`config.mk`:
```
export PLATFORM = ihp-sg13g2
export DESIGN_NAME = priority_encoder_scan_flat
export DESIGN_NICKNAME = d
export VERILOG_FILES = /design/src/rtl/priority_encoder_scan_if.sv /design/src/rtl/priority_encoder_scan.sv /design/src/flat_wrapper.sv
export SDC_FILE = /design/constraint.sdc
export NUM_CORES = 1
export LEC_CHECK = 0
export BUFFER_PORTS_ARGS = -buffer_cell sg13g2_buf_1
export CORE_ASPECT_RATIO = 0.7
export CORE_MARGIN = 22
export CORE_UTILIZATION = 40
export CTS_CLUSTER_DIAMETER = 80
export DETAILED_ROUTE_END_ITERATION = 8
export SYNTH_ARGS = -nofsm -noshare
export SYNTH_HDL_FRONTEND = slang
export SYNTH_SLANG_ARGS = --single-unit
```
`constraint.sdc`:
```
create_clock -name clk -period 3.7 [get_ports clk]
set_input_delay 0.74 -clock clk [delete_from_list [all_inputs] [get_ports clk]]
set_output_delay 0.74 -clock clk [all_outputs]
set_load 0.05 [all_outputs]
```
`src/rtl/priority_encoder_scan_if.sv`:
```
// Request/beat bundle for priority_encoder_scan: vector-in handshake plus index-out handshake.
// master = producer of vectors / consumer of beats; slave = the encoder itself.
interface priority_encoder_scan_if #(
    parameter int WIDTH = 8
);
    localparam int IDX_W = $clog2(WIDTH);

    logic [WIDTH-1:0] in_vec;
    logic             in_scan;
    logic             in_valid;
    logic             in_ready;
    logic [IDX_W-1:0] out_idx;
    logic             out_zero;
    logic             out_last;
    logic [IDX_W:0]   out_count;
    logic             out_valid;
    logic             out_ready;

    modport master (
        output in_vec, in_scan, in_valid, out_ready,
        input  in_ready, out_idx, out_zero, out_last, out_count, out_valid
    );

    modport slave (
        input  in_vec, in_scan, in_valid, out_ready,
        output in_ready, out_idx, out_zero, out_last, out_count, out_valid
    );
endinterface

```
`src/rtl/priority_encoder_scan.sv`:
```
// Sequential priority encoder: accepts a request vector, then emits either the top-priority
// index (single mode) or every set bit in priority order (scan mode), one beat per transfer.
module priority_encoder_scan #(
    parameter int WIDTH     = 8,
    parameter bit MSB_FIRST = 1'b1
) (
    input logic                   clk,
    input logic                   rst,
    priority_encoder_scan_if.slave bus
);
    localparam int IDX_W = $clog2(WIDTH);
    localparam int CNT_W = IDX_W + 1;

    typedef enum logic {
        IDLE,
        EMIT
    } state_e;

    state_e           state_q, state_d;
    logic [WIDTH-1:0] pend_q, pend_d;
    logic             zero_q, zero_d;
    logic [CNT_W-1:0] count_q, count_d;

    logic [IDX_W-1:0] head_idx, in_head_idx;
    logic [WIDTH-1:0] head_bit, in_head_bit;
    logic             head_single;
    logic             emit_last;

    logic             in_ready;
    logic             out_valid;
    logic [IDX_W-1:0] out_idx;
    logic             out_zero;
    logic             out_last;
    logic [CNT_W-1:0] out_count;

    // Scans the whole vector so the highest-priority set bit wins; only real bits are visited.
    function automatic logic [IDX_W-1:0] first_idx(input logic [WIDTH-1:0] v);
        logic [IDX_W-1:0] idx;
        idx = '0;
        for (int unsigned i = 0; i < WIDTH; i++) begin
            if (MSB_FIRST) begin
                if (v[i]) idx = IDX_W'(i);
            end else begin
                if (v[WIDTH-1-i]) idx = IDX_W'(WIDTH-1-i);
            end
        end
        return idx;
    endfunction

    function automatic logic [CNT_W-1:0] popcount(input logic [WIDTH-1:0] v);
        logic [CNT_W-1:0] c;
        c = '0;
        for (int unsigned i = 0; i < WIDTH; i++) begin
            c = c + CNT_W'(v[i]);
        end
        return c;
    endfunction

    always_comb begin
        head_idx    = first_idx(pend_q);
        head_bit    = WIDTH'(1) << head_idx;
        in_head_idx = first_idx(bus.in_vec);
        in_head_bit = WIDTH'(1) << in_head_idx;
        head_single = (pend_q != '0) && ((pend_q & (pend_q - WIDTH'(1))) == '0);
        emit_last   = zero_q | head_single;
    end

    always_comb begin
        state_d   = state_q;
        pend_d    = pend_q;
        zero_d    = zero_q;
        count_d   = count_q;
        in_ready  = 1'b0;
        out_valid = 1'b0;
        out_idx   = '0;
        out_zero  = 1'b0;
        out_last  = 1'b0;
        out_count = '0;

        case (state_q)
            IDLE: begin
                in_ready = 1'b1;
                if (bus.in_valid) begin
                    zero_d  = (bus.in_vec == '0);
                    state_d = EMIT;
                    if (bus.in_scan) begin
                        pend_d  = bus.in_vec;
                        count_d = (bus.in_vec == '0) ? CNT_W'(1) : popcount(bus.in_vec);
                    end else begin
                        // Masking with in_vec keeps a zero vector's pending set empty.
                        pend_d  = in_head_bit & bus.in_vec;
                        count_d = CNT_W'(1);
                    end
                end
            end
            EMIT: begin
                out_valid = 1'b1;
                out_idx   = head_idx;
                out_zero  = zero_q;
                out_last  = emit_last;
                out_count = count_q;
                if (bus.out_ready) begin
                    pend_d = pend_q & ~head_bit;
                    if (emit_last) state_d = IDLE;
                end
            end
            default: state_d = IDLE;
        endcase
    end

    always_ff @(posedge clk) begin
        if (rst) begin
            state_q <= IDLE;
            pend_q  <= '0;
            zero_q  <= 1'b0;
            count_q <= '0;
        end else begin
            state_q <= state_d;
            pend_q  <= pend_d;
            zero_q  <= zero_d;
            count_q <= count_d;
        end
    end

    assign bus.in_ready  = in_ready;
    assign bus.out_valid = out_valid;
    assign bus.out_idx   = out_idx;
    assign bus.out_zero  = out_zero;
    assign bus.out_last  = out_last;
    assign bus.out_count = out_count;
endmodule

```
`src/flat_wrapper.sv`:
```
// flat-port wrapper written by rule: the top's interface ports become plain ports
module priority_encoder_scan_flat 
#(
    parameter int WIDTH     = 8,
    parameter bit MSB_FIRST = 1'b1
)
  (clk, rst, bus_in_vec, bus_in_scan, bus_in_valid, bus_out_ready, bus_in_ready, bus_out_idx, bus_out_zero, bus_out_last, bus_out_count, bus_out_valid);
  priority_encoder_scan_if #(.WIDTH(WIDTH)) bus_i ();
  input logic clk;
  input logic rst;
  input wire logic [$bits(bus_i.in_vec)-1:0] bus_in_vec;
  input wire logic [$bits(bus_i.in_scan)-1:0] bus_in_scan;
  input wire logic [$bits(bus_i.in_valid)-1:0] bus_in_valid;
  input wire logic [$bits(bus_i.out_ready)-1:0] bus_out_ready;
  output wire logic [$bits(bus_i.in_ready)-1:0] bus_in_ready;
  output wire logic [$bits(bus_i.out_idx)-1:0] bus_out_idx;
  output wire logic [$bits(bus_i.out_zero)-1:0] bus_out_zero;
  output wire logic [$bits(bus_i.out_last)-1:0] bus_out_last;
  output wire logic [$bits(bus_i.out_count)-1:0] bus_out_count;
  output wire logic [$bits(bus_i.out_valid)-1:0] bus_out_valid;
  assign bus_i.in_vec = bus_in_vec;
  assign bus_i.in_scan = bus_in_scan;
  assign bus_i.in_valid = bus_in_valid;
  assign bus_i.out_ready = bus_out_ready;
  assign bus_in_ready = bus_i.in_ready;
  assign bus_out_idx = bus_i.out_idx;
  assign bus_out_zero = bus_i.out_zero;
  assign bus_out_last = bus_i.out_last;
  assign bus_out_count = bus_i.out_count;
  assign bus_out_valid = bus_i.out_valid;
  priority_encoder_scan #(.WIDTH(WIDTH), .MSB_FIRST(MSB_FIRST)) u_core (.clk(clk), .rst(rst), .bus(bus_i));
endmodule
```
`ihp-sg13g2_excerpts/config.mk`:
```
# Some lines of ihp-sg13g2/config.mk
# The design's config.mk overrides what is set with ?=.
export DONT_USE_CELLS += \
sg13g2_lgcp_1 \
sg13g2_sighold \
sg13g2_slgcp_1 \
sg13g2_dfrbp_2
export MIN_ROUTING_LAYER    ?= Metal2
export MAX_ROUTING_LAYER    ?= Metal5
```
`ihp-sg13g2_excerpts/tech.lef`:
```
# Some lines of ihp-sg13g2/lef/sg13g2_tech.lef
LAYER Metal1
  TYPE ROUTING ;
  DIRECTION HORIZONTAL ;
  PITCH 0.42 ;
  WIDTH 0.16 ;
END Metal1
LAYER Metal2
  TYPE ROUTING ;
  DIRECTION VERTICAL ;
  PITCH 0.48 ;
  WIDTH 0.20 ;
END Metal2
LAYER Metal3
  TYPE ROUTING ;
  DIRECTION HORIZONTAL ;
  PITCH 0.42 ;
  WIDTH 0.20 ;
END Metal3
LAYER Metal4
  TYPE ROUTING ;
  DIRECTION VERTICAL ;
  PITCH 0.48 ;
  WIDTH 0.20 ;
END Metal4
LAYER Metal5
  TYPE ROUTING ;
  DIRECTION HORIZONTAL ;
  PITCH 0.42 ;
  WIDTH 0.20 ;
END Metal5
# Some lines of ihp-sg13g2/lef/sg13g2_stdcell.lef
SITE CoreSite
  CLASS CORE ;
  SIZE 0.48 BY 3.78 ;
END CoreSite
```
`ihp-sg13g2_excerpts/setRC.tcl`:
```
# Some lines of ihp-sg13g2/setRC.tcl
# kohm/um and pF/um, for estimates until the routed wires are extracted.
set_layer_rc -layer Metal2 -resistance 2.53519E-03 -capacitance 1.69121E-04
set_layer_rc -layer Metal3 -resistance 1.54329E-03 -capacitance 1.82832E-04
set_layer_rc -layer Metal4 -resistance 6.31424E-04 -capacitance 1.66454E-04
set_layer_rc -layer Metal5 -resistance 6.84051E-04 -capacitance 8.57431E-05
set_wire_rc -signal -resistance 2.07259E-03 -capacitance 1.73072E-04
set_wire_rc -clock -resistance 2.48603E-03 -capacitance 1.44812E-04
```
`ihp-sg13g2_excerpts/cells.lib`:
```
/* Parts of the Liberty data used for synthesis and timing (excerpt, values as in the source).
   Cells: for some kinds of gate, the type with the most instances after synthesis of run 1. Some
   cells of the worst setup path after synthesis of run 1 are included. Some of that path's arcs
   have their delay table, in full. Of an arc's conditions, only those that set its delay on the
   path are kept. Further tables are examples, with their first few index points only. Everything
   else is left out. */
/* ihp-sg13g2/lib/sg13g2_stdcell_typ_1p20V_25C.lib */
library (sg13g2_stdcell_typ_1p20V_25C) {
  delay_model : table_lookup;
  capacitive_load_unit (1,pf);
  leakage_power_unit : "1pW";
  time_unit : "1ns";
  voltage_unit : "1V";
  nom_temperature : 25;
  nom_voltage : 1.2;
  operating_conditions (sg13g2_stdcell_typ_1p20V_25C) {
    process : 1;
    temperature : 25;
    voltage : 1.2;
  }
  power_lut_template (POWER_7x7ds1) {
    variable_1 : input_transition_time;
    variable_2 : total_output_net_capacitance;
  }
  lu_table_template (TIMING_DELAY_7x7ds1) {
    variable_1 : input_net_transition;
    variable_2 : total_output_net_capacitance;
  }
  cell (sg13g2_a21o_1) {
    area : 12.7008;
    pin (X) {
      direction : "output";
      function : "((A1*A2)+B1)";
      timing () {
        related_pin : "A2";
        timing_sense : positive_unate;
        timing_type : combinational;
        when : "!B1";
        cell_fall (TIMING_DELAY_7x7ds1) {
          index_1 ("0.0186, 0.0966, 0.174, 0.3294, 0.6408, 1.263, 2.5074");
          index_2 ("0.001, 0.0234, 0.039, 0.0648, 0.108, 0.18, 0.3");
          values ( \
            "0.100553, 0.165033, 0.201213, 0.259171, 0.355489, 0.515701, 0.782203", \
            "0.131804, 0.196942, 0.23306, 0.291116, 0.387456, 0.548023, 0.814058", \
            "0.153553, 0.220067, 0.256482, 0.31468, 0.411171, 0.57123, 0.837844", \
            "0.18601, 0.25557, 0.292401, 0.350942, 0.447564, 0.607951, 0.87445", \
            "0.229472, 0.306266, 0.343796, 0.40263, 0.499519, 0.660145, 0.926723", \
            "0.282862, 0.371853, 0.412092, 0.472445, 0.56862, 0.728643, 0.996356", \
            "0.351107, 0.459021, 0.503041, 0.567354, 0.664991, 0.826321, 1.09324" \
          );
        }
      }
    }
    pin (A1) {
      direction : "input";
      capacitance : 0.00271758;
      rise_capacitance : 0.00270998;
      fall_capacitance : 0.00272519;
    }
    pin (A2) {
      direction : "input";
      capacitance : 0.00280734;
      rise_capacitance : 0.00285139;
      fall_capacitance : 0.00276328;
    }
    pin (B1) {
      direction : "input";
      capacitance : 0.00263163;
      rise_capacitance : 0.00269596;
      fall_capacitance : 0.00256731;
    }
  }
  cell (sg13g2_a21oi_1) {
    area : 9.072;
    cell_leakage_power : 114.477;
    pin (Y) {
      direction : "output";
      function : "!((A1*A2)+B1)";
      internal_power () {
        related_pin : "B1";
        rise_power (POWER_7x7ds1) {
          index_1 ("0.0186, 0.0966, 0.174");
          index_2 ("0.001, 0.0234");
          values ( \
            "0.00220478, 0.00264468", \
            "0.00214634, 0.00240001", \
            "0.00229774, 0.00232475" \
          );
        }
      }
    }
    pin (A1) {
      direction : "input";
      capacitance : 0.00301392;
      rise_capacitance : 0.00298592;
      fall_capacitance : 0.00304192;
    }
    pin (A2) {
      direction : "input";
      capacitance : 0.00304949;
      rise_capacitance : 0.00309582;
      fall_capacitance : 0.00300316;
    }
    pin (B1) {
      direction : "input";
      capacitance : 0.00287829;
      rise_capacitance : 0.0029488;
      fall_capacitance : 0.00280779;
    }
  }
  cell (sg13g2_nor2_1) {
    area : 7.2576;
    cell_leakage_power : 82.9235;
    pin (Y) {
      direction : "output";
      function : "!(A+B)";
      timing () {
        related_pin : "B";
        timing_sense : negative_unate;
        timing_type : combinational;
        cell_rise (TIMING_DELAY_7x7ds1) {
          index_1 ("0.0186, 0.0966, 0.174, 0.3294, 0.6408, 1.263, 2.5074");
          index_2 ("0.001, 0.0234, 0.039, 0.0648, 0.108, 0.18, 0.3");
          values ( \
            "0.0354437, 0.167884, 0.257977, 0.406183, 0.654438, 1.06774, 1.75696", \
            "0.0583183, 0.203188, 0.293381, 0.442158, 0.690831, 1.10461, 1.79402", \
            "0.0706742, 0.236449, 0.327929, 0.476635, 0.725244, 1.14, 1.82824", \
            "0.0875366, 0.294866, 0.395804, 0.54924, 0.798443, 1.21217, 1.90141", \
            "0.110238, 0.382659, 0.507416, 0.682432, 0.944948, 1.36212, 2.05097", \
            "0.139966, 0.503209, 0.664244, 0.885028, 1.19355, 1.64636, 2.34522", \
            "0.178398, 0.659607, 0.878351, 1.16965, 1.5666, 2.11326, 2.89652" \
          );
        }
      }
    }
    pin (A) {
      direction : "input";
      capacitance : 0.00304068;
      rise_capacitance : 0.00301218;
      fall_capacitance : 0.00306918;
    }
    pin (B) {
      direction : "input";
      capacitance : 0.00291906;
      rise_capacitance : 0.00299277;
      fall_capacitance : 0.00284534;
    }
  }
  cell (sg13g2_o21ai_1) {
    area : 9.072;
    cell_leakage_power : 126.64;
    pin (Y) {
      direction : "output";
      function : "!((A1+A2)*B1)";
      timing () {
        related_pin : "A1";
        timing_sense : negative_unate;
        timing_type : combinational;
        cell_fall (TIMING_DELAY_7x7ds1) {
          index_1 ("0.0186, 0.0966, 0.174, 0.3294, 0.6408, 1.263, 2.5074");
          index_2 ("0.001, 0.0234, 0.039, 0.0648, 0.108, 0.18, 0.3");
          values ( \
            "0.0463427, 0.141384, 0.206096, 0.312835, 0.491527, 0.788969, 1.28459", \
            "0.0732122, 0.176555, 0.241735, 0.348663, 0.527427, 0.824863, 1.32033", \
            "0.089886, 0.206298, 0.274053, 0.382101, 0.560917, 0.858647, 1.35448", \
            "0.11147, 0.254549, 0.329951, 0.444608, 0.626838, 0.925009, 1.42063", \
            "0.137592, 0.328458, 0.419869, 0.550991, 0.749079, 1.05726, 1.55546", \
            "0.166737, 0.433131, 0.552685, 0.716619, 0.949946, 1.29328, 1.81636", \
            "0.199399, 0.565233, 0.732938, 0.954609, 1.25187, 1.66783, 2.264" \
          );
        }
      }
    }
    pin (A1) {
      direction : "input";
      capacitance : 0.00337155;
      rise_capacitance : 0.00346418;
      fall_capacitance : 0.00327892;
    }
    pin (A2) {
      direction : "input";
      capacitance : 0.0033406;
      rise_capacitance : 0.00352754;
      fall_capacitance : 0.00315366;
    }
    pin (B1) {
      direction : "input";
      capacitance : 0.00320963;
      rise_capacitance : 0.00329962;
      fall_capacitance : 0.00311964;
    }
  }
}
```
Use of the excerpt's cells after synthesis of run 1.
Cells by type: a21oi_1 (number 25, area 226.8 µm²); nor2_1 (number 21, area 152.4 µm²); o21ai_1 (number 19, area 172.4 µm²); a21o_1 (number 3, area 38.1 µm²); other types (23) (number 128, area 1857.6 µm²); all cells (number 196, area 2447.3 µm²).

Slew, load and delay along the worst setup path after synthesis of run 1. Ideal clock, no wire load.

Path type: register -> output. Clock arrival at the launching flip-flop: 0.0000 ns.

Arc by arc: dfrbpq_1 (timing arc CLK -> Q, edge in and out rise -> fall, slew at the input 0.0000 ns, fanout 5, output load 0.0143 pF, arc delay 0.1778 ns, output arrival 0.1778 ns); nor2_1 (timing arc A -> Y, edge in and out fall -> rise, slew at the input 0.0526 ns, fanout 4, output load 0.0130 pF, arc delay 0.1241 ns, output arrival 0.3019 ns); o21ai_1 (timing arc A1 -> Y, edge in and out rise -> fall, slew at the input 0.1274 ns, fanout 1, output load 0.0028 pF, arc delay 0.0884 ns, output arrival 0.3903 ns); a21o_1 (timing arc A2 -> X, edge in and out fall -> fall, slew at the input 0.0485 ns, fanout 1, output load 0.0030 pF, arc delay 0.1182 ns, output arrival 0.5085 ns); a221oi_1 (timing arc A2 -> Y, edge in and out fall -> rise, slew at the input 0.0278 ns, fanout 1, output load 0.0030 pF, arc delay 0.1399 ns, output arrival 0.6484 ns); a21oi_1 (timing arc A1 -> Y, edge in and out rise -> fall, slew at the input 0.1094 ns, fanout 2, output load 0.0060 pF, arc delay 0.0964 ns, output arrival 0.7448 ns); nor2_1 (timing arc B -> Y, edge in and out fall -> rise, slew at the input 0.0693 ns, fanout 1, output load 0.0500 pF, arc delay 0.3443 ns, output arrival 1.0891 ns).

Arrival: 1.0891 ns. Required time: 2.9600 ns. Setup slack: 1.8709 ns.

==> flow_summary_export.csv, run 1 <==
group,metric,value,unit
critical_path,startpoint_type,"flip-flop",
grt,antenna_found_initial,0,
synthesis,ys_seq_elements,14,
critical_path,critical_path_class,"reg -> out",
cts,cts.clk_slew.worst_paths,0.05,ns
grt,grt.metal4_usage,0,%
power,static-leakage-power,211,nW
sta,timing_worst_slew_pin_value,0.262,ns
cts,post-cts-setup-buffer-count,0,
sta,final_period_minus_worst_setup_slack,2.12,ns
route,wl,5.10,mm
placed_design,io_buffer_count,23,
synthesis,synth_seq_area_share,28.0,%
critical_path,crit_top_cell,"sg13g2_nor2_1",
sta,drv_fanout,0,
critical_path,timing.critical_path.slowest_cell_delay,0.22,ns
grt,grt_first_pass_wirelength,8.62,mm
sta,final.setup_skew,0.00178,ns
status,status,"finished, final reports clean",
floorplan,start_util,40.9,%
floorplan,placementRows,17,
sta,finalMaxSlewViolations,0,
final_layout,area_growth,9.04,%
synthesis,netlist.area_leader.share,28.0,%
floorplan,floorplan.tapcells,0,
route,antenna_violating_nets_post_route,0,
route,drt-initial-drc-count,55,
sta,postLayoutSetupSlackWorst,1.58,ns
synthesis,netlist_top_cells_area,"sg13g2_dfrbpq_1, sg13g2_a21oi_1, sg13g2_o21ai_1",
power,peakVddDrop,1.67,mV
sta,grt_setup_unrepaired,"no",
route,first_pass_iters,4,
cts,clk_root_buffer_cell,"sg13g2_buf_4",
grt,first_global_vias,1478,
final_layout,antenna_cells_inserted,0,
route,wl_per_cell,21.7,um
synthesis,synth_cell_type_count,27,
cts,ctsLongestPathBuffers,2,
synthesis,yosys.area.top_type,"sg13g2_dfrbpq_1",
critical_path,required,2.96,ns
critical_path,cp.buffers_inverters,1,
final_layout,final_cell_count_no_fill,235,
cts,cts_tree,"built",
placed_design,numPlacedInstances,232,
critical_path,critical_path.top_delay_family,"compound AO/OA/AOI/OAI gates",
floorplan,io_pins,24,
route,metal4RoutedLength,95,um
critical_path,path_cells,"nor2_1 -> o21ai_1 -> a21o_1 -> a221oi_1 -> a21oi_1 -> nor2_1 -> buf_1",
route,total_number_of_vias,1442,
cts,htree_levels,1,
floorplan,core-area,0.00598,mm2
floorplan,dieArea,0.0150,mm2
grt,grt_util_metal2,11.2,%
grt,all_layer_global_routing_usage,4.88,%
power,pwr_density_cell,144,mW/mm2
synthesis,synth-main-ff-cell,"sg13g2_dfrbpq_1",
cts,holdBufCountCts,0,
final_layout,fin_nets,250,
synthesis,post_synth_most_frequent_cells,"sg13g2_a21oi_1, sg13g2_nor2_1, sg13g2_o21ai_1, sg13g2_dfrbpq_1",
route,metal3_length,2.56,mm
floorplan,die_h,109,um
grt,maximum_number_of_pins_on_one_net_before_global_route_repair,9,
sta,clock.fmax,472,MHz
grt,grt_remaining_overflow,0,
floorplan,chipWidth,137,um
placed_design,dp_worst_setup_slack,1.56,ns
synthesis,synth_area_per_cell,12.5,um2
final_layout,layout-drive-gt1-share,2.13,%
cts,clock_latency,0.17,ns
synthesis,mappedNetlistArea,0.00245,mm2
sta,max-slew-margin-rel,89.6,%
synthesis,synthesis.yosys.warnings,1,
critical_path,cpMaxStageDelayCell,"sg13g2_dfrbpq_1",
critical_path,worst_setup_path_end_kind,"output pin",
route,route.detailed.drc,0,
sta,report.final.setup_viol,0,
cts,post_cts_resized,0,
sta,hold_ws,0.302,ns
route,via_density_per_instance,6.14,
route,route.layer.metal2.wl,2.43,mm
sta,layout_worst_path_cycle_share,57.3,%
critical_path,critical_path_peak_fanout,5,
grt,grt_util_metal3,8.62,%
critical_path,critPathArrivalTime,1.38,ns
sta,setup-tns-final,0,ns
placed_design,detailedPlacementHpwl,4.18,mm
synthesis,number_of_instances_in_the_synthesized_netlist,196,
cts,number_of_clock_buffers_inserted_by_tritoncts,3,
synthesis,synth.most_common_cell,"sg13g2_a21oi_1",
flow_run,max_cap_violations,0,
sta,hold_viol,0,
min_path,worstHoldPathType,"reg -> reg",
cts,cts_sinks,14,
placed_design,gpl.final_weighted_congestion,0.513,
grt,busiest_layer,"Metal2",
==> worst min-delay path, stage by stage (launching register included) <==
cell,delay (ns)
sg13g2_dfrbpq_1,0.18
sg13g2_nand2b_1,0.04
sg13g2_o21ai_1,0.05
==> flip-flops by register name, summed over array words and instances, names as in the netlist <==
register,flops
u_core.zero_q,1
u_core.pend_q,8
u_core.state_q,1
u_core.count_q,4
==> per-layer routing <==
layer   vias to the layer above  part of all wire (%)
Metal3                       25                    50
Metal5                        -                  0.37
Metal2                      665                    48
Metal1                      750                     -
Metal4                        2                   1.9
==> power breakdown <==
part           switching (W)  internal, W
clock network      0.0000295    0.0000299
logic              0.0000657    0.0000392
registers         0.00000536     0.000214
==> worst paths after layout <==
| path | to | cells after the start | start | slack (ns) |
|---|---|---|---|---|
| setup / recovery | bus_out_last | 7 | u_core.pend_q[2] | 1.58 |
| hold / removal | u_core.count_q[1] | 2 | u_core.count_q[1] | 0.30 |
| setup reg to reg | u_core.count_q[2] | 7 | u_core.state_q | 2.33 |
| hold reg to reg | u_core.count_q[1] | 2 | u_core.count_q[1] | 0.30 |
==> cells by family after synthesis <==
logic type                synth area share, %
xor gates and xnor gates                 4.74
muxes                                    2.97
buffers and inverters                    8.60
DFF                                      28.0
AOI/OAI and AO/OA                        23.6
other                                   0.297
and+or+nand+nor                          31.7
==> layout by cell type (no fill, tap or decap), types with 4 or more instances in the layout <==
cell	instances
sg13g2_nor2b_1	7
sg13g2_buf_1	33
sg13g2_tiehi	14
sg13g2_nand2b_1	11
sg13g2_dfrbpq_1	14
sg13g2_a21oi_1	25
sg13g2_xnor2_1	8
sg13g2_o21ai_1	19
sg13g2_or2_1	7
sg13g2_nand3_1	6
sg13g2_mux2_1	4
sg13g2_nor2_1	21
sg13g2_nand2_1	13
sg13g2_nor3_1	4
sg13g2_and2_1	13
sg13g2_a22oi_1	9
sg13g2_inv_1	10
==> area by class of cell <==
type	instances	area [um2]
clock buffers	3	43.5
flip-flops and latches	14	686
repair buffers	33	240
inverters	10	54.4
multi-input cells	161	1540
fillers	396	3310
tie cells	14	102
==> through the flow <==
step | cell area (um2) | utilization, % | power [W]
2_1_floorplan | 2540 | - | 0.000305
3_3_place_gp | 2630 | 43.9 | 0.000326
3_5_place_dp | 2630 | 43.9 | 0.000325
4_1_cts | 2670 | 44.6 | 0.000385
5_1_grt | 2670 | 44.6 | 0.000404
6_report | 2670 | 44.6 | 0.000384
Power figures use the tool's default switching activity.
==> run 2: changes to the inputs <==
- clock period: 3.7 -> 1.75 ns (I/O delays scaled with it)
==> flow_summary_export.csv, run 2 (synthesized netlist as in run 1, its figures left out) <==
group,metric,value,unit
grt,grt_remaining_overflow,0,
cts,htree_levels,1,
final_layout,reg.largest.list,"u_core.pend_q x8, u_core.count_q x4",
critical_path,startpoint_type,"flip-flop",
sta,setup-tns-final,0,ns
sta,grt_setup_unrepaired,"no",
cts,cts_sinks,14,
sta,report.final.setup_viol,0,
route,metal4RoutedLength,74,um
cts,cts.clk_slew.worst_paths,0.05,ns
critical_path,worst_setup_path_end_kind,"output pin",
sta,final.setup_skew,0.00219,ns
critical_path,path_cells,"or4_1 -> or2_1 -> a221oi_1 -> a21oi_1 -> nor2_1 -> buf_4",
critical_path,critical_path_class,"reg -> out",
placed_design,gpl.final_weighted_congestion,0.516,
floorplan,start_util,40.9,%
route,via_density_per_instance,5.90,
route,first_pass_iters,4,
final_layout,layout-drive-gt1-share,3.35,%
sta,max-slew-margin-rel,90.4,%
cts,clock_latency,0.18,ns
floorplan,die_h,109,um
grt,antenna_found_initial,0,
floorplan,core-area,0.00598,mm2
sta,drv_fanout,0,
final_layout,fillerInstances,405,
critical_path,critical_path_peak_fanout,5,
power,pwr_density_cell,303,mW/mm2
route,metal3_length,2.56,mm
route,wl_per_cell,21.5,um
critical_path,required,1.40,ns
placed_design,detailedPlacementHpwl,4.29,mm
grt,all_layer_global_routing_usage,4.85,%
sta,clock.fmax,595,MHz
sta,timing_worst_slew_pin_value,0.240,ns
final_layout,antenna_cells_inserted,0,
critical_path,cpMaxStageDelayCell,"sg13g2_or4_1",
power,peakVddDrop,2.45,mV
route,route.layer.metal2.wl,2.50,mm
sta,hold_viol,0,
status,status,"finished, final reports clean",
power,total_power,0.000821,W
final_layout,fin_nets,254,
route,route.detailed.drc,0,
route,total_number_of_vias,1410,
min_path,worstHoldPathType,"reg -> reg",
sta,finalMaxSlewViolations,0,
final_layout,area_growth,10.7,%
final_layout,final_common_cell,"sg13g2_buf_1",
final_layout,final_core_util,45.3,%
cts,post-cts-setup-buffer-count,0,
route,drt-initial-drc-count,67,
cts,cts_tree,"built",
floorplan,placementRows,17,
cts,number_of_clock_buffers_inserted_by_tritoncts,3,
cts,clk_root_buffer_cell,"sg13g2_buf_4",
floorplan,io_pins,24,
route,wl,5.14,mm
flow_run,max_cap_violations,0,
critical_path,critPathArrivalTime,1.33,ns
power,static-leakage-power,207,nW
sta,final_period_minus_worst_setup_slack,1.68,ns
final_layout,max_ffs_per_register,8,
sta,layout_worst_path_cycle_share,96.0,%
cts,ctsLongestPathBuffers,2,
floorplan,floorplan.tapcells,0,
floorplan,chipWidth,137,um
floorplan,dieArea,0.0150,mm2
route,antenna_violating_nets_post_route,0,
grt,grt_first_pass_wirelength,8.60,mm
cts,holdBufCountCts,0,
final_layout,mostFrequentLayoutCells,"sg13g2_buf_1, sg13g2_a21oi_1, sg13g2_nor2_1",
grt,maximum_number_of_pins_on_one_net_before_global_route_repair,9,
grt,first_global_vias,1502,
critical_path,timing.critical_path.slowest_cell_delay,0.25,ns
final_layout,register_name_with_the_most_flops,"u_core.pend_q",
placed_design,io_buffer_count,23,
==> run 2: area by class of cell <==
cell class | count | area, um2 | area share, %
Clock buffer | 3 | 43.5 | 1.61
Multi-Input combinational cell | 161 | 1550 | 57.1
Tie cell | 14 | 102 | 3.75
Inverter | 10 | 54.4 | 2.01
Timing Repair Buffer | 37 | 278 | 10.2
Sequential cell | 14 | 686 | 25.3
==> run 2: report_power, final <==
| part | internal, W | total (W) | switching [W] |
|---|---|---|---|
| clock network | 0.0000634 | 0.000130 | 0.0000669 |
| logic | 0.0000861 | 0.000226 | 0.000140 |
| registers | 0.000452 | 0.000465 | 0.0000123 |
| total | 0.000602 | 0.000821 | 0.000219 |
==> run 2: path summary, 6_finish.rpt <==
check	from	to	slack, ns	cells past startpoint
setup / recovery	u_core.pend_q[1]	bus_out_last	0.07	6
hold / removal	u_core.count_q[2]	u_core.count_q[2]	0.31	2
hold reg to reg	u_core.count_q[2]	u_core.count_q[2]	0.31	2
setup reg to reg	u_core.pend_q[1]	u_core.state_q	0.52	6
==> run 2: worst max-delay path, delay by kind of cell (launching register included) <==
kind                   cells  cell delay [ns]
DFF                        1             0.22
and+or+nand+nor            3             0.49
buffers and inverters      1             0.14
AOI/OAI and AO/OA          2             0.30
==> run 2: through the flow <==
step                      setup slack (ns)  hold slack (ns)  cell area (um2)  cells
final                               0.0700            0.308             2710    239
after floorplan                      0.311            0.275             2540    209
after global routing               0.00574            0.330             2710    239
after global placement               0.128            0.294             2660    236
after detailed placement            0.0965            0.297             2660    236
after CTS                           0.0550            0.311             2700    239
==> run 2: repair_timing <==
item                       4_1_cts  5_1_grt
hold endpoints to repair         0        0
cloned                           0        0
gates resized for setup          1        2
setup endpoints to repair        1        1
==> run 2: layer usage <==
layer	share of wire, %	vias up	global-route usage, %
Metal2	49	634	11.0
Metal3	50	20	8.66
Metal5	0	-	0
Metal1	-	756	-
Metal4	1.4	0	0
==> run 3: changes to the inputs <==
- clock period: 1.75 -> 1.4 ns (I/O delays scaled with it)
==> flow_summary_export.csv, run 3 (synthesized netlist as in run 1, its figures left out) <==
group,metric,value,unit
power,pwr_density_cell,357,mW/mm2
cts,ctsLongestPathBuffers,2,
cts,cts_tree,"built",
floorplan,dieArea,0.0150,mm2
sta,finalMaxSlewViolations,0,
placed_design,numPlacedInstances,267,
final_layout,final_cell_count_no_fill,271,
cts,clk_root_buffer_cell,"sg13g2_buf_4",
route,drt-initial-drc-count,55,
floorplan,start_util,40.9,%
critical_path,startpoint_type,"flip-flop",
floorplan,die_h,109,um
route,wl,5.48,mm
final_layout,register_name_with_the_most_flops,"u_core.pend_q",
status,status,"finished with violations",
placed_design,io_buffer_count,23,
final_layout,fin_nets,286,
grt,grt_first_pass_wirelength,9.06,mm
critical_path,worst_setup_path_end_kind,"output pin",
sta,postLayoutSetupSlackWorst,-0.148,ns
final_layout,antenna_cells_inserted,0,
sta,timing_worst_slew_pin_value,0.226,ns
route,first_pass_iters,4,
route,route.detailed.drc,0,
power,total_power,0.00107,W
critical_path,critical_path_peak_fanout,3,
grt,first_global_vias,1616,
sta,setup-tns-final,-0.148,ns
sta,hold_viol,0,
sta,drv_fanout,0,
final_layout,reg.largest.list,"u_core.pend_q x8, u_core.count_q x4",
final_layout,mostFrequentLayoutCells,"sg13g2_buf_1, sg13g2_a21oi_1, sg13g2_o21ai_1",
route,wl_per_cell,20.2,um
sta,clock.fmax,646,MHz
floorplan,io_pins,24,
grt,maximum_number_of_pins_on_one_net_before_global_route_repair,9,
final_layout,max_ffs_per_register,8,
min_path,worstHoldPathType,"reg -> reg",
grt,antenna_found_initial,0,
sta,report.final.setup_viol,1,
sta,max-slew-margin-rel,91.0,%
route,total_number_of_vias,1550,
cts,cts.clk_slew.worst_paths,0.05,ns
cts,htree_levels,1,
power,peakVddDrop,12.0,mV
sta,final_period_minus_worst_setup_slack,1.55,ns
sta,grt_setup_unrepaired,"yes",
sta,final.setup_skew,0.00407,ns
floorplan,floorplan.tapcells,0,
placed_design,dp_worst_setup_slack,-0.0800,ns
cts,cts_sinks,14,
floorplan,chipWidth,137,um
grt,grt_remaining_overflow,0,
power,static-leakage-power,193,nW
final_layout,final_common_cell,"sg13g2_buf_1",
grt,all_layer_global_routing_usage,5.04,%
route,antenna_violating_nets_post_route,0,
cts,clock_latency,0.18,ns
sta,layout_worst_path_cycle_share,111,%
flow_run,max_cap_violations,0,
status,failing_checks,"negative setup slack",
critical_path,critPathArrivalTime,1.27,ns
route,via_density_per_instance,5.72,
final_layout,area_growth,22.5,%
cts,number_of_clock_buffers_inserted_by_tritoncts,3,
floorplan,core-area,0.00598,mm2
cts,holdBufCountCts,0,
placed_design,detailedPlacementHpwl,4.49,mm
critical_path,critical_path_class,"reg -> out",
sta,hold_ws,0.303,ns
floorplan,placementRows,17,
final_layout,layout-drive-gt1-share,7.75,%
critical_path,required,1.12,ns
placed_design,gpl.final_weighted_congestion,0.518,
## run 3: cell count changes in the layout (fill, tap and decap cells not counted)
| cell | change |
|---|---|
| sg13g2_dfrbpq_2 | +3 |
| sg13g2_nor2_2 | +2 |
| sg13g2_dfrbpq_1 | -3 |
| sg13g2_buf_2 | +6 |
| sg13g2_buf_1 | +24 |
| sg13g2_buf_8 | +2 |
| sg13g2_nor2_1 | -2 |
## run 3: final cells by class
class / count / area [um2]
tie: 14 / 102
clock buffer: 3 / 43.5
multi-input combinational: 161 / 1550
timing repair buffer: 69 / 553
sequential: 14 / 691
fill: 390 / 2980
inverter: 10 / 54.4
## run 3: path summary, 6_finish.rpt
kind	slack (ns)	cells past startpoint	to	from
min	0.30	2	u_core.count_q[1]	u_core.count_q[1]
min reg2reg	0.30	2	u_core.count_q[1]	u_core.count_q[1]
max	-0.15	6	bus_out_last	u_core.pend_q[1]
max reg2reg	0.10	7	u_core.state_q	u_core.pend_q[1]
## run 3: stage by stage
| stage | utilization, % | area (um2) |
|---|---|---|
| finish | 50.1 | 3000 |
| global route | 50.1 | 3000 |
| CTS | 50.0 | 2990 |
| detailed placement | 49.0 | 2930 |
| global placement | 49.0 | 2930 |
| floorplan | - | 2550 |
## run 3: timing repair
action	CTS	global route
setup endpoints to repair	1	3
setup buffers	1	1
pin swaps	1	2
gates resized for setup	2	4
## run 3: routing by layer
layer   global-route usage (%)  up-vias  routed length [um]
Metal3                    8.94       23                2830
Metal4                       0        0                 106
Metal5                       0        -                   0
Metal2                    11.5      709                2550
Metal1                       -      818                   -
## run 3: critical path, stage by stage (launching register included)
cell and delay [ns]:
sg13g2_dfrbpq_2 0.20, sg13g2_or4_1 0.24, sg13g2_or2_1 0.14, sg13g2_a221oi_1 0.19, sg13g2_a21oi_1 0.14, sg13g2_nor2_2 0.08
sg13g2_buf_8 0.10
## run 3: where the power goes
group          internal, W  switching, W
combinational     0.000136      0.000189
sequential        0.000567     0.0000141
clock            0.0000792     0.0000834
total             0.000782      0.000287
